==> config.mk <==
export PLATFORM = asap7
export DESIGN_NAME = mont_precompute
export DESIGN_NICKNAME = d
export VERILOG_FILES = /design/src/rtl/mont_precompute.sv
export SDC_FILE = /design/constraint.sdc
export NUM_CORES = 1
export LEC_CHECK = 0
export BUFFER_PORTS_ARGS = -buffer_cell BUFx2_ASAP7_75t_R
export CORE_MARGIN = 1.5
export CORE_UTILIZATION = 30
export CORNER = BC
export DETAILED_ROUTE_END_ITERATION = 7
export PLACE_DENSITY = 0.55
export SYNTH_ARGS = -nofsm -noshare
export SYNTH_HDL_FRONTEND = slang
export SYNTH_SLANG_ARGS = --single-unit
==> constraint.sdc <==
# times in ps, capacitances in fF
create_clock -name clk_i -period 910 [get_ports clk_i]
set_clock_uncertainty 20 [all_clocks]
set_input_delay 45.5 -clock clk_i [delete_from_list [all_inputs] [get_ports clk_i]]
set_output_delay 45.5 -clock clk_i [all_outputs]
set_load 10 [all_outputs]
==> src/rtl/mont_precompute.sv <==
// Montgomery parameter precompute: given an odd modulus m, produces
// k = bit length of m (R = 2^k), minv = -m^-1 mod R via bit-serial Hensel
// lifting, and optionally R^2 mod m via shift-subtract.
// Optional feature macro: MONT_R2_EN enables the R2 state, the r datapath
// and the r2_o port.
module mont_precompute #(
  parameter int unsigned W = 64
) (
  input  logic                 clk_i,
  input  logic                 rst_ni,
  input  logic                 start_i,
  input  logic [W-1:0]         m_i,
  output logic                 busy_o,
  output logic                 valid_o,
  output logic                 err_o,
  output logic [$clog2(W):0]   k_o,
  output logic [W-1:0]         minv_o
`ifdef MONT_R2_EN
  ,
  output logic [W-1:0]         r2_o
`endif
);

  localparam int unsigned KW = $clog2(W) + 1;
  localparam int unsigned CW = KW + 1;

  typedef enum logic [2:0] {
    IDLE,
    CHECK,
    INV,
`ifdef MONT_R2_EN
    R2,
`endif
    DONE
  } state_t;

  state_t         state;
  logic [W-1:0]   m_q;
  logic [KW-1:0]  k_q;
  logic           bad_q;
  logic           chk_ph;
  logic [CW-1:0]  cnt;
  logic [W:0]     acc;
  logic [W-1:0]   q;

  logic [KW-1:0]  k_calc;
  logic           bad_calc;
  logic [W+1:0]   acc_sum;
  logic [W:0]     acc_nxt;
  logic [W-1:0]   q_nxt;
  logic           inv_last;

`ifdef MONT_R2_EN
  logic [W:0]     r;
  logic [W:0]     r_dbl;
  logic [W:0]     r_nxt;
  logic           r2_last;
`endif

  // Modulus bit length and validity (odd and >= 3)
  always_comb begin
    k_calc = '0;
    for (int unsigned i = 0; i < W; i++) begin
      if (m_q[i]) k_calc = KW'(i + 1);
    end
    bad_calc = ~m_q[0] | (m_q < W'(3));
  end

  // One Hensel step: record acc[0] as the next quotient bit, then make acc even and halve
  always_comb begin
    acc_sum  = {1'b0, acc} + (acc[0] ? {2'b00, m_q} : '0);
    acc_nxt  = (W+1)'(acc_sum >> 1);
    q_nxt    = q | (W'(acc[0]) << cnt);
    inv_last = (cnt == (CW'(k_q) - CW'(1)));
  end

`ifdef MONT_R2_EN
  // One shift-subtract step of R^2 mod m; r < m keeps 2r within W+1 bits
  always_comb begin
    r_dbl   = {r[W-1:0], 1'b0};
    r_nxt   = (r_dbl >= {1'b0, m_q}) ? (r_dbl - {1'b0, m_q}) : r_dbl;
    r2_last = (cnt == ({k_q, 1'b0} - CW'(1)));
  end
`endif

  // Control FSM with registered outputs
  // CHECK spans two cycles: the first registers the bit length and validity,
  // the second branches on those registers, keeping the priority encoder off
  // the state-transition path.
  always_ff @(posedge clk_i or negedge rst_ni) begin
    if (!rst_ni) begin
      state   <= IDLE;
      m_q     <= '0;
      k_q     <= '0;
      bad_q   <= 1'b0;
      chk_ph  <= 1'b0;
      cnt     <= '0;
      acc     <= '0;
      q       <= '0;
      busy_o  <= 1'b0;
      valid_o <= 1'b0;
      err_o   <= 1'b0;
      k_o     <= '0;
      minv_o  <= '0;
`ifdef MONT_R2_EN
      r       <= '0;
      r2_o    <= '0;
`endif
    end else begin
      valid_o <= 1'b0;
      case (state)
        IDLE: begin
          if (start_i) begin
            m_q    <= m_i;
            chk_ph <= 1'b0;
            busy_o <= 1'b1;
            state  <= CHECK;
          end
        end
        CHECK: begin
          if (!chk_ph) begin
            k_q    <= k_calc;
            bad_q  <= bad_calc;
            chk_ph <= 1'b1;
          end else if (bad_q) begin
            valid_o <= 1'b1;
            err_o   <= 1'b1;
            k_o     <= '0;
            minv_o  <= '0;
`ifdef MONT_R2_EN
            r2_o    <= '0;
`endif
            state   <= DONE;
          end else begin
            acc   <= {{W{1'b0}}, 1'b1};
            q     <= '0;
            cnt   <= '0;
            state <= INV;
          end
        end
        INV: begin
          acc <= acc_nxt;
          q   <= q_nxt;
          cnt <= cnt + CW'(1);
          if (inv_last) begin
`ifdef MONT_R2_EN
            r     <= {{W{1'b0}}, 1'b1};
            cnt   <= '0;
            state <= R2;
`else
            valid_o <= 1'b1;
            err_o   <= 1'b0;
            k_o     <= k_q;
            minv_o  <= q_nxt;
            state   <= DONE;
`endif
          end
        end
`ifdef MONT_R2_EN
        R2: begin
          r   <= r_nxt;
          cnt <= cnt + CW'(1);
          if (r2_last) begin
            valid_o <= 1'b1;
            err_o   <= 1'b0;
            k_o     <= k_q;
            minv_o  <= q;
            r2_o    <= r_nxt[W-1:0];
            state   <= DONE;
          end
        end
`endif
        DONE: begin
          err_o  <= 1'b0;
          busy_o <= 1'b0;
          state  <= IDLE;
        end
        default: begin
          busy_o <= 1'b0;
          state  <= IDLE;
        end
      endcase
    end
  end

endmodule
# Word-level counts from Yosys, hierarchy flattened
# Index checks and enable logic that the tools add are counted.
[word_totals] wordCells=144 inputBits=67 regBits=287
[classes] bitwise_logic=5 n_mux=99 order_cmp=1 addsub=3 shift=1 n_reduce_logical=13 eq_ne=9
[ops] operator="7-bit two-way mux" count=64
[ops] operator="64-bit two-way mux" count=6
[ops] operator="64-bit one-hot mux with 2 select lines" count=2
[ops] operator="65-bit two-way mux" count=2
[ops] operator="65-bit one-hot mux with 2 select lines" count=1
[ops] operator="65-bit by 64-bit adder with 66-bit output" count=1
[ops] operator="64-bit by 2-bit < comparator with 1-bit output (second input constant)" count=1
[ops] operator="64-bit OR" count=1
[ops] operator="1-bit by 8-bit << shifter with 64-bit output" count=1
[ops] operator="8-bit two-way mux" count=2
[ops] operator="8-bit one-hot mux with 2 select lines" count=1
[ops] operator="7-bit one-hot mux with 2 select lines" count=1
[ops] operator="1-bit two-way mux" count=10
[ops] operator="2-bit != test (second input constant)" count=5
[ops] operator="3-bit two-way mux" count=3
[ops] operator="3-bit one-hot mux with 3 select lines" count=1
[ops] operator="8-bit by 1-bit adder with 8-bit output (second input constant)" count=1
[ops] operator="8-bit equality test" count=1
[ops] operator="2-bit AND reduction" count=4
[ops] operator="4-bit AND reduction" count=2
[ops] operator="7-bit by 1-bit subtractor with 8-bit output (second input constant)" count=1
[ops] operator="3-bit by 2-bit equality test with 1-bit output (second input constant)" count=2
[ops] operator="1-bit one-hot mux with 2 select lines" count=3
[ops] operator="3-bit AND reduction" count=2
[ops] operator="9 further kinds" count=13

# Logic depth before layout (Yosys ltp)
# Gate-level depths: netlist of the first run.
[logic_depth] ltp_word=64 mapped_depth=27

# Worst setup path before layout of the first run
# OpenSTA, ideal clock, no wires.
[synth_path] path_kind="register -> register" from="register acc[0]" to="register acc[63]" t_required_ps=874.2 path_buffers=9 period_less_slack_ps=690.3 slack_ps=219.7 stages_incl_launch_ff=28 t_arrival_ps=654.5 path_cell_list="DFFASRHQNx1 > BUFx3 > BUFx3 > BUFx3 > BUFx3 > BUFx3 > BUFx2 > BUFx2 > BUFx2 > BUFx2 > OR2x2 > FAx1 > INVx1 > OA21x2 > OA222x2 > AO221x1 > OAI21x1 > AO31x2 > OA211x2 > OA211x2 > OA31x2 > AO21x2 > OA211x2 > OA21x2 > AO21x1 > AO21x1 > XNOR2x1 > OAI22x1"
[synth_via] elab_chain_cells=3
[synth_rtl] item="start, declared" line_no="43" rtl="logic [W:0] acc;"
[synth_rtl] item="start signal, assigned" line_no="135" rtl="acc <= {{W{1'b0}}, 1'b1};"
[synth_rtl] item="start signal, assigned" line_no="142" rtl="acc <= acc_nxt;"
[synth_rtl] item="64-bit two-way mux" line_no="71" rtl="acc_sum = {1'b0, acc} + (acc[0] ? {2'b00, m_q} : '0);"
[synth_rtl] item="65-bit by 64-bit adder with 66-bit output *" line_no="71"
[synth_rtl] item="65-bit one-hot mux with 2 select lines *" line_no="111" rtl="case (state)"
# Mark *: on every way between the ends. The rest lies on a longest branch, timed or not.
# A chain may end at the register's enable or synchronous reset.

# Final worst setup path of the first run
# Ends and elaborated chain as after synthesis.

==> metrics, run 1 <==
status=finished, final reports clean; internal power=1.57 mW; net count reported at finish=2368; hold_buf cts=around 230; Hold WS=~3.4 ps; Die Wd=around 32 um; Sw Share=0.444; Setup TNS=0 ps; critical path required time=939 ps; Vias/cell=7.28; HPWL after detailed placement=~4200 um; kind of critical path=reg -> reg; die area=~1000 sq um; crit path time final=between 500 and 600 ps; DP Area=between 200 and 300 sq um; clk buf depth=3; vias in the first global route=~17000; gate count after technology mapping=~1800; Die Ht=around 32 um; Max IR drop VDD=between 2000 and 3000 uV; ratio of cells with drive above 1 in the final layout=0.333; number of diodes=0; Yosys cell types=42; CTS buffer count=18; Most used DFF post-synth=DFFASRHQNx1; Post-DRT Antenna Nets=0; mapped cell area=between 200 and 300 sq um; worst skew pair latency=71 ps; Area Growth Syn to Fin=16.9%; RSZ-0062 raised after global routing=false; Yosys warnings=1; largest fanout on the critical path=between 80 and 90; Critical Path Slowest Stage Cell=BUFx6f; flops & latches, synth=between 200 and 300; gr ovfl total=0; 1st-iter DRT viols=543; Critical Path Source=acc[0]; Async SR Flop Fraction=1.00; crit-path cells=BUFx3 > BUFx6f > NOR2x1 > XNOR2x2 > AND2x2 > AO21x1 > AO32x1 > AO31x2 > OA211x2 > OA211x2 > OA31x2 > AO21x2 > OA211x2 > OA21x2 > AO21x1 > AO21x1 > XNOR2x1 > OAI22x1; DRC Markers=0; sequential share of power=0.287; MaxCap Viol Count=0; RR Startpoint=acc[0]; Slew headroom=0.311; Worst path max stage delay=roughly 53 ps; initial core utilization=0.302; Fill cells=roughly 4000; Final Slew Violations=0; Clock power frac=0.136; Buffers on Ports=140; FF-to-FF setup slack=between 300 and 400 ps; r2r endpoint=acc[63]; clk sinks=286; largest net degree at the start of global routing=between 80 and 90; Worst setup SP type=flip-flop; CP Capture Type=flip-flop; Final setup viols=0; crit share post-route=0.621; Total GRT Usage=0.0677; Clk pin slew, worst setup/hold paths=about 14 ps; gpl congestion=about 0.56; final hold viol count=0; sequential fraction of the synthesis area=0.420; postcts setup bufs=0; first-pass GRT wire length=approximately 9300 um; Finished Cell Area=slightly above 300 sq um; CTS tree=done; Net Sw Power=1.25 mW; min-delay worst type=in -> async; Slew @ Worst Pin=~220 ps; WP data arrival=594 ps; Wirelength per Cell=roughly 2.3 um; Core Region=approximately 860 sq um; Root Driver=BUFx8; total chip power=between 2 and 3 mW; Power Dens Cells=about 9300 nW/um^2; Worst Reg2Reg Path Length in Cells=18; fmax=around 1800 MHz; DR pass1 iterations=4; Boundary Pins=between 100 and 150; synthesized area per cell=around 0.15 sq um; combinational share of power=0.577; leakage power=150 nW; Via Count=about 19000; H-tree depth=1; Core Rows=108; Detailed Route WL=6020 um
power groups by stage:
stage	clock network [mW]	registers, mW	logic [mW]
6_report	0.383	0.810	1.62
5_1_grt	0.405	0.826	1.70
4_1_cts	0.390	0.811	1.63
3_5_place_dp	0	0.819	1.54
3_3_place_gp	0	0.817	1.53
2_1_floorplan	0	0.667	1.57
layout make-up:
type	instances	area, sq um	share of cell area
Clock inverter	8	1.28	0.00425
Timing Repair Buffer	383	28.4	0.0939
Tap cell	271	7.90	0.0262
Sequential cell	286	108	0.359
Inverter	150	6.56	0.0217
Multi-Input combinational cell	1175	131	0.433
Clock buffer	24	6.18	0.0205
Tie cell	286	12.5	0.0414
metal layers:
layer	vias to the layer above	wire, um	share of wire	track usage
M1	6940	-	-	-
M2	10800	2400	0.40	0.163
M3	915	3010	0.50	0.142
M4	99	440	0.073	0.0104
M5	0	166	0.028	0.0118
M6	0	0	0	0
M7	-	0	0	0
layout by cell type (no fill, tap or decap), types with 32 or more instances in the layout:
cell and n:
TIEHIx1 286, AO21x1 169, XNOR2x2 105, NAND2x1 39
BUFx2 372, NOR2x1 138, AO32x1 87, OA211x2 35
INVx1 150, OAI21x1 100, DFFASRHQNx1 286, AND2x2 57
OAI22x1 116, OR3x1 52, OR2x2 67, AND3x1 32
OA21x2 36
metrics by stage:
step | cells | util | worst slack (ps)
final | 2583 | 0.353 | 345
after global placement | 2319 | 0.325 | 358
after detailed placement | 2319 | 0.325 | 357
after global routing | 2583 | 0.353 | 335
after CTS | 2583 | 0.353 | 353
after floorplan | 2067 | - | 220
cells in the mapped netlist (3+ instances only):
cell type / n / area share
DFFASRHQNx1: 286 / 0.42
AO21x1: 169 / 0.057
BUFx2: 156 / 0.044
INVx1: 150 / 0.025
NOR2x1: 138 / 0.047
OAI22x1: 116 / 0.065
XNOR2x2: 105 / 0.065
OAI21x1: 100 / 0.045
AO32x1: 87 / 0.039
OR2x2: 67 / 0.023
AND2x2: 57 / 0.019
OR3x1: 52 / 0.018
NAND2x1: 41 / 0.014
OA21x2: 36 / 0.014
OA211x2: 35 / 0.016
AND3x1: 33 / 0.011
AOI21x1: 27 / 0.012
MAJx2: 24 / 0.012
AND4x1: 22 / 0.0087
XOR2x2: 14 / 0.0087
BUFx3: 11 / 0.0037
AO221x1: 10 / 0.0056
AND5x1: 9 / 0.0041
OR4x1: 6 / 0.0024
OA22x2: 4 / 0.0023
BUFx6f: 3 / 0.0017
critical path: cells and delay by family (launching register included):
| kind | cells | cell delay, ps |
|---|---|---|
| flops | 1 | 43 |
| compound gates | 12 | 258 |
| simple gates | 2 | 39 |
| xor+xnor | 2 | 49 |
| buf+inv | 2 | 97 |
flip-flops by register name, summed over array words and instances, names as in the netlist, 2 cells and up:
register	flops
state	2
k_q	7
k_o	7
q	64
acc	65
cnt	8
m_q	64
minv_o	64
how the worst max path moves through the flow:
stage | endpoint | slack [ps] | cells past startpoint
floorplan | acc[63] | 220 | 27
global placement | acc[60] | 358 | 18
detailed placement | acc[60] | 357 | 18
CTS | acc[60] | 353 | 18
global route | acc[63] | 335 | 18
finish | acc[63] | 345 | 18
cells by family after synthesis:
group                    synth area share
XOR/XNOR                           0.0766
buffers and inverters              0.0748
AND/OR/NAND/NOR                     0.148
flip-flops                          0.420
other                            0.000169
adder cells (fa/ha/maj)            0.0130
AO/OA/AOI/OAI                       0.268
Power figures use the tool's default switching activity.
==> inputs of run 2 (changes only) <==
- PLACE_DENSITY: 0.55 -> 0.56
- clock period: 910 -> 470 ps (I/O delays scaled with it)
==> run 2 against run 1 <==
  * The run now ends with negative hold slack unresolved
  * Register-to-register slack lost 330 ps
  * Worst hold slack lost 5.6 ps
  * Die area is the same
  * Sequential cell count is the same
  * Count of clock-buffer cells in the layout is the same
==> metrics, run 2 (synthesis results as in run 1) <==
status=complete, but fails checks (was finished, final reports clean); failing checks=negative hold slack; Fill cells=3996 (was 3983); Worst setup SP type=flip-flop (unchanged); MaxCap Viol Count=0 (unchanged); Wirelength per Cell=2.27 um (was 2.33 um); most used cell, CP=OA211x2; Setup TNS=0 ps (unchanged); CP Capture Type=flip-flop (unchanged); Post-DRT Antenna Nets=0 (unchanged); CP Capture Point=k_q[1] (was acc[63]); WP data arrival=490 ps (was 594 ps); HPWL after detailed placement=4130 um (was 4160 um); kind of critical path=reg -> reg (unchanged); CTS tree=done (unchanged); Buffers on Ports=140 (unchanged); Slew @ Worst Pin=231 ps (was 221 ps); Worst path max stage delay=55 ps (was 53 ps); Die Wd=32.3 um (unchanged); critical path required time=504 ps (was 939 ps); initial core utilization=0.302 (unchanged); max FFs per register=65 (unchanged); Die Ht=32.3 um (unchanged); Hold WS=-2.24 ps (was 3.38 ps); Reg with most FFs=acc (unchanged); H-tree depth=1 (unchanged); DRC Markers=0 (unchanged); Multi-input gate area=131 sq um (about the same); gr ovfl total=0 (unchanged); crit share post-route=0.970 (was 0.621); M2 wire length=2490 um (was 2400 um); Vias/cell=7.09 (was 7.28); Boundary Pins=141 (unchanged); RR Startpoint=m_q[1] (was acc[0]); final hold viol count=3 (was 0); net count reported at finish=2506 (was 2368); FF-to-FF setup slack=14 ps (was 345 ps); Critical Path Slowest Stage Cell=DFFASRHQNx1 (was BUFx6f); worst skew pair latency=70 ps (was 71 ps); Clk pin slew, worst setup/hold paths=15 ps (was 14 ps); ratio of cells with drive above 1 in the final layout=0.370 (was 0.333); most common cell after layout, fill and taps aside=BUFx2 (unchanged); leakage power=158 nW (was 150 nW); Critical Path Source=m_q[1] (was acc[0]); Seq. cell area=108 sq um (unchanged); most frequent cells in the layout=BUFx2 (476), DFFASRHQNx1 (286), TIEHIx1 (286), AO21x1 (168), INVx1 (150) (was BUFx2 (372), DFFASRHQNx1 (286), TIEHIx1 (286), AO21x1 (169), INVx1 (150)); vias in the first global route=17900 (was 17100); Total GRT Usage=0.0695 (was 0.0677); Via Count=19300 (was 18800); Root Driver=BUFx8 (unchanged); DR WL M3=3080 um (was 3010 um); 1st-iter DRT viols=570 (was 543); Worst Reg2Reg Path Length in Cells=17 (was 18); Final Slew Violations=0 (unchanged); crit-path cells=BUFx3 > AND2x4 > OA211x2 > OA211x2 > OA211x2 > OA211x2 > OA211x2 > OA211x2 > OA211x2 > OA211x2 > OA211x2 > OA211x2 > OA211x2 > OA211x2 > OA211x2 > OA211x2 > OAI21x1 (was BUFx3 > BUFx6f > NOR2x1 > XNOR2x2 > AND2x2 > AO21x1 > AO32x1 > AO31x2 > OA211x2 > OA211x2 > OA31x2 > AO21x2 > OA211x2 > OA21x2 > AO21x1 > AO21x1 > XNOR2x1 > OAI22x1); min-delay worst type=in -> async (unchanged); first-pass GRT wire length=9590 um (was 9320 um); largest fanout on the critical path=6 (was 88); Core Rows=108 (unchanged); Max IR drop VDD=4360 uV (was 2950 uV); RSZ-0062 raised after global routing=false (unchanged); DR pass1 iterations=4 (unchanged); die area=1050 sq um (unchanged); final core utilization=0.366 (was 0.353); r2r endpoint=k_q[1] (was acc[63]); CTS buffer count=18 (unchanged); fmax=2190 MHz (was 1770 MHz); Detailed Route WL=6170 um (was 6020 um); clk buf depth=3 (unchanged); Slew headroom=0.278 (was 0.311); Power Dens Cells=17800 nW/um^2 (was 9330 nW/um^2); Final setup viols=0 (unchanged); clk sinks=286 (unchanged); gpl congestion=0.552 (was 0.562); number of diodes=0 (unchanged); routed wl M4=465 um (was 440 um); Core Region=855 sq um (unchanged); crit path time final=456 ps (was 565 ps); largest net degree at the start of global routing=139 (was 89); Area Growth Syn to Fin=21.2% (was 16.9%)
run 2: timing repair:
| action | in CTS | in global routing |
|---|---|---|
| setup buffers | 0 | 2 |
| endpoints found under the hold margin | 204 | 0 |
| hold buffers | 336 | 0 |
| setup endpoints to repair | 0 | 4 |
run 2: power breakdown:
group | internal (mW) | switching (mW) | total, mW
sequential | 1.07 | 0.456 | 1.53
combinational | 1.66 | 1.63 | 3.28
clock | 0.394 | 0.353 | 0.747
run 2: worst min path at each step:
stage,startpoint,to,cells after the start
2_1_floorplan,rst_ni,acc[0],0
3_3_place_gp,q[58],q[58],1
3_5_place_dp,m_i[41],m_q[41],2
4_1_cts,m_i[56],m_q[56],7
5_1_grt,m_i[32],m_q[32],7
6_report,rst_ni,q[32],6
run 2: final cells by class:
class,instances,share of cell area
Sequential cell,286,0.346
Tie cell,286,0.0400
Multi-Input combinational cell,1175,0.418
Tap cell,271,0.0252
Timing Repair Buffer,521,0.126
Clock buffer,24,0.0206
Clock inverter,6,0.00331
Inverter,150,0.0210
run 2: through the flow:
step | cell area, sq um | instances | power (mW) | hold WS, ps | worst slack, ps
2_1_floorplan | 272 | 2067 | 4.39 | -13.4 | -119
3_3_place_gp | 281 | 2350 | 4.62 | 18.2 | 16.8
3_5_place_dp | 281 | 2350 | 4.63 | 18.4 | 14.2
4_1_cts | 313 | 2716 | 5.56 | 0.234 | 7.26
5_1_grt | 313 | 2719 | 5.77 | 1.37 | 0.160
6_report | 313 | 2719 | 5.56 | -2.24 | 14.0
run 2: critical path, delay by kind of cell (launching register included):
| kind | cells | cell delay (ps) |
|---|---|---|
| simple gates | 1 | 14 |
| compound gates | 15 | 328 |
| flops | 1 | 55 |
| buf+inv | 1 | 22 |
run 2: layer usage:
| metal | GRT usage | part of all wire | vias to the layer above |
|---|---|---|---|
| M1 | - | - | 7211 |
| M6 | 0 | 0 | 0 |
| M7 | 0 | 0 | - |
| M2 | 0.168 | 0.40 | 11100 |
| M3 | 0.145 | 0.50 | 871 |
| M4 | 0.0138 | 0.075 | 101 |
| M5 | 0.0103 | 0.022 | 0 |
==> inputs of run 3 (changes only) <==
- CELL_PAD_IN_SITES_DETAIL_PLACEMENT: default -> 0
- CELL_PAD_IN_SITES_GLOBAL_PLACEMENT: default -> 1
- CORE_UTILIZATION: 30 -> 45
- PLACE_DENSITY: 0.56 -> 0.86
==> run 3 against run 2 <==
  * The flow still finishes with violations (negative hold slack)
  * Fmax is 0.85% lower
  * Wire length shrank 6.6%
  * Sequential share of layout area rose by 0.48 points
  * Critical path depth increased by 2
  * First-iteration DRC count is 11% lower
  * Register-to-register slack got worse by 4 ps
  * Combinational power about the same
  * Global-route usage rose by 2.3 points
  * Utilization increased by 18 points
  * Critical path type unchanged
  * Largest cell class unchanged
==> metrics, run 3 (synthesis results as in run 1) <==
status=complete, but fails checks (unchanged); failing checks=negative hold slack (unchanged); Area Growth Syn to Fin=19.5% (was 21.2%); clk buf depth=3 (unchanged); Clk pin slew, worst setup/hold paths=14 ps (was 15 ps); Buffers on Ports=140 (unchanged); Worst Reg2Reg Path Length in Cells=19 (was 17); final hold viol count=4 (was 3); Final setup viols=0 (unchanged); most frequent cells in the layout=BUFx2 (469), DFFASRHQNx1 (286), TIEHIx1 (286), AO21x1 (168), INVx1 (150) (was BUFx2 (476), DFFASRHQNx1 (286), TIEHIx1 (286), AO21x1 (168), INVx1 (150)); fin cells=2608 (was 2719); max FFs per register=65 (unchanged); Via Count=19600 (was 19300); crit share post-route=0.979 (was 0.970); Root Driver=BUFx8 (unchanged); Worst setup SP type=flip-flop (unchanged); critical path required time=501 ps (was 504 ps); Core Rows=88 (was 108); largest net degree at the start of global routing=124 (was 139); Vias/cell=7.52 (was 7.09); Core Region=568 sq um (was 855 sq um); Total GRT Usage=0.0927 (was 0.0695); initial core utilization=0.455 (was 0.302); H-tree depth=1 (unchanged); Worst path max stage delay=46 ps (was 55 ps); CP Capture Type=flip-flop (unchanged); Detailed Route WL=5760 um (was 6170 um); Die Ht=27.0 um (was 32.3 um); r2r endpoint=acc[63] (was k_q[1]); total chip power=5.51 mW (was 5.56 mW); RR Startpoint=acc[0] (was m_q[1]); CTS tree=done (unchanged); leakage power=157 nW (was 158 nW); gpl congestion=0.578 (was 0.552); fmax=2170 MHz (was 2190 MHz); Critical Path Slowest Stage Cell=DFFASRHQNx1 (unchanged); HPWL after detailed placement=3860 um (was 4130 um); Post-DRT Antenna Nets=0 (unchanged); Placed Cells incl. Taps=2244 (was 2350); vias in the first global route=17900 (about the same); Buf+Inv Stages, Crit Path=2 (was 1); min-delay worst type=in -> async (unchanged); DRC Markers=0 (unchanged); die area=727 sq um (was 1050 sq um); crit-path cells=BUFx6f > OR2x2 > FAx1 > INVx1 > OA21x2 > OA222x2 > AO221x2 > OAI21x1 > AO31x2 > OA211x2 > OA211x2 > OA31x2 > AO21x2 > OA211x2 > OA21x2 > AO21x2 > AO21x1 > XNOR2x1 > OAI22x1 (was BUFx3 > AND2x4 > OA211x2 > OA211x2 > OA211x2 > OA211x2 > OA211x2 > OA211x2 > OA211x2 > OA211x2 > OA211x2 > OA211x2 > OA211x2 > OA211x2 > OA211x2 > OA211x2 > OAI21x1); Final Slew Violations=0 (unchanged); WP data arrival=491 ps (was 490 ps); number of diodes=0 (unchanged); DR WL M3=3020 um (was 3080 um); Seq. cell area=108 sq um (unchanged); CTS buffer count=17 (was 18); Power Dens Cells=17800 nW/um^2 (about the same); Fill cells=2749 (was 3996); largest fanout on the critical path=5 (was 6); delay-heaviest family, CP=compound AO/OA/AOI/OAI gates (unchanged); most common cell after layout, fill and taps aside=BUFx2 (unchanged); DR pass1 iterations=4 (unchanged); Wirelength per Cell=2.21 um (was 2.27 um); first-pass GRT wire length=9130 um (was 9590 um); FF-to-FF setup slack=10 ps (was 14 ps); MaxCap Viol Count=0 (unchanged); kind of critical path=reg -> reg (unchanged); worst skew pair latency=68 ps (was 70 ps); Reg with most FFs=acc (unchanged); net count reported at finish=2490 (was 2506); 1st-iter DRT viols=506 (was 570); Multi-input gate area=131 sq um (about the same); Hold WS=-7.12 ps (was -2.24 ps); Slew headroom=0.385 (was 0.278); most used cell, CP=OA211x2 (unchanged); crit path time final=460 ps (was 456 ps); routed wl M4=584 um (was 465 um); clk sinks=286 (unchanged); Max IR drop VDD=6290 uV (was 4360 uV); ratio of cells with drive above 1 in the final layout=0.366 (was 0.370); M2 wire length=2050 um (was 2490 um); Boundary Pins=141 (unchanged); gr ovfl total=0 (unchanged); Die Wd=27.0 um (was 32.3 um); Slew @ Worst Pin=197 ps (was 231 ps)
run 3: changes by cell type in the layout (fill, tap and decap cells not counted), sizes merged:
cell,change
CKINVDC,-2
INV,+2
BUF,-16
run 3: report_power, final:
| group | internal [mW] | switching (mW) |
|---|---|---|
| Sequential | 1.07 | 0.467 |
| Combinational | 1.66 | 1.61 |
| Clock | 0.370 | 0.336 |
run 3: what timing repair did:
item,4_1_cts,5_1_grt
setup buffers,0,4
hold buffers,329,0
hold endpoints to repair,237,0
setup endpoints to repair,0,9
gates resized for setup,0,4
run 3: worst max path at each step:
stage            from      end  cells after the start  slack [ps]
5_1_grt        acc[0]  acc[63]                     19        -0.9
3_5_place_dp   acc[0]  acc[63]                     17           7
3_3_place_gp   acc[0]  acc[63]                     18          11
2_1_floorplan  acc[0]  acc[63]                     27        -119
6_report       acc[0]  acc[63]                     19          10
4_1_cts        acc[0]  acc[60]                     17           3
run 3: tightest hold or removal path: cells and delay by family:
kind                   cells  cell delay [ps]
buffers and inverters      5               77
run 3: final cells by class:
type,count,area share
Tie cell,286,0.0405
Tap cell,176,0.0166
Clock inverter,6,0.00189
Inverter,150,0.0212
Sequential cell,286,0.351
Timing Repair Buffer,506,0.125
Multi-Input combinational cell,1175,0.424
Clock buffer,23,0.0197
run 3: metrics by stage:
stage                     utilization  TNS, ps  instance area, sq um  setup slack, ps
after floorplan                     -    -1486                   272             -119
after global placement          0.487        0                   277             11.4
after detailed placement        0.487        0                   277             7.00
after CTS                       0.541        0                   308             2.79
after global routing            0.543   -0.880                   309           -0.880
final                           0.543        0                   309             10.1
run 3: per-layer routing:
layer	global-route usage	vias up
M1	-	7182
M2	0.214	11100
M3	0.203	1245
M4	0.0173	119
M5	0.0135	2
M6	0	2
M7	0	-
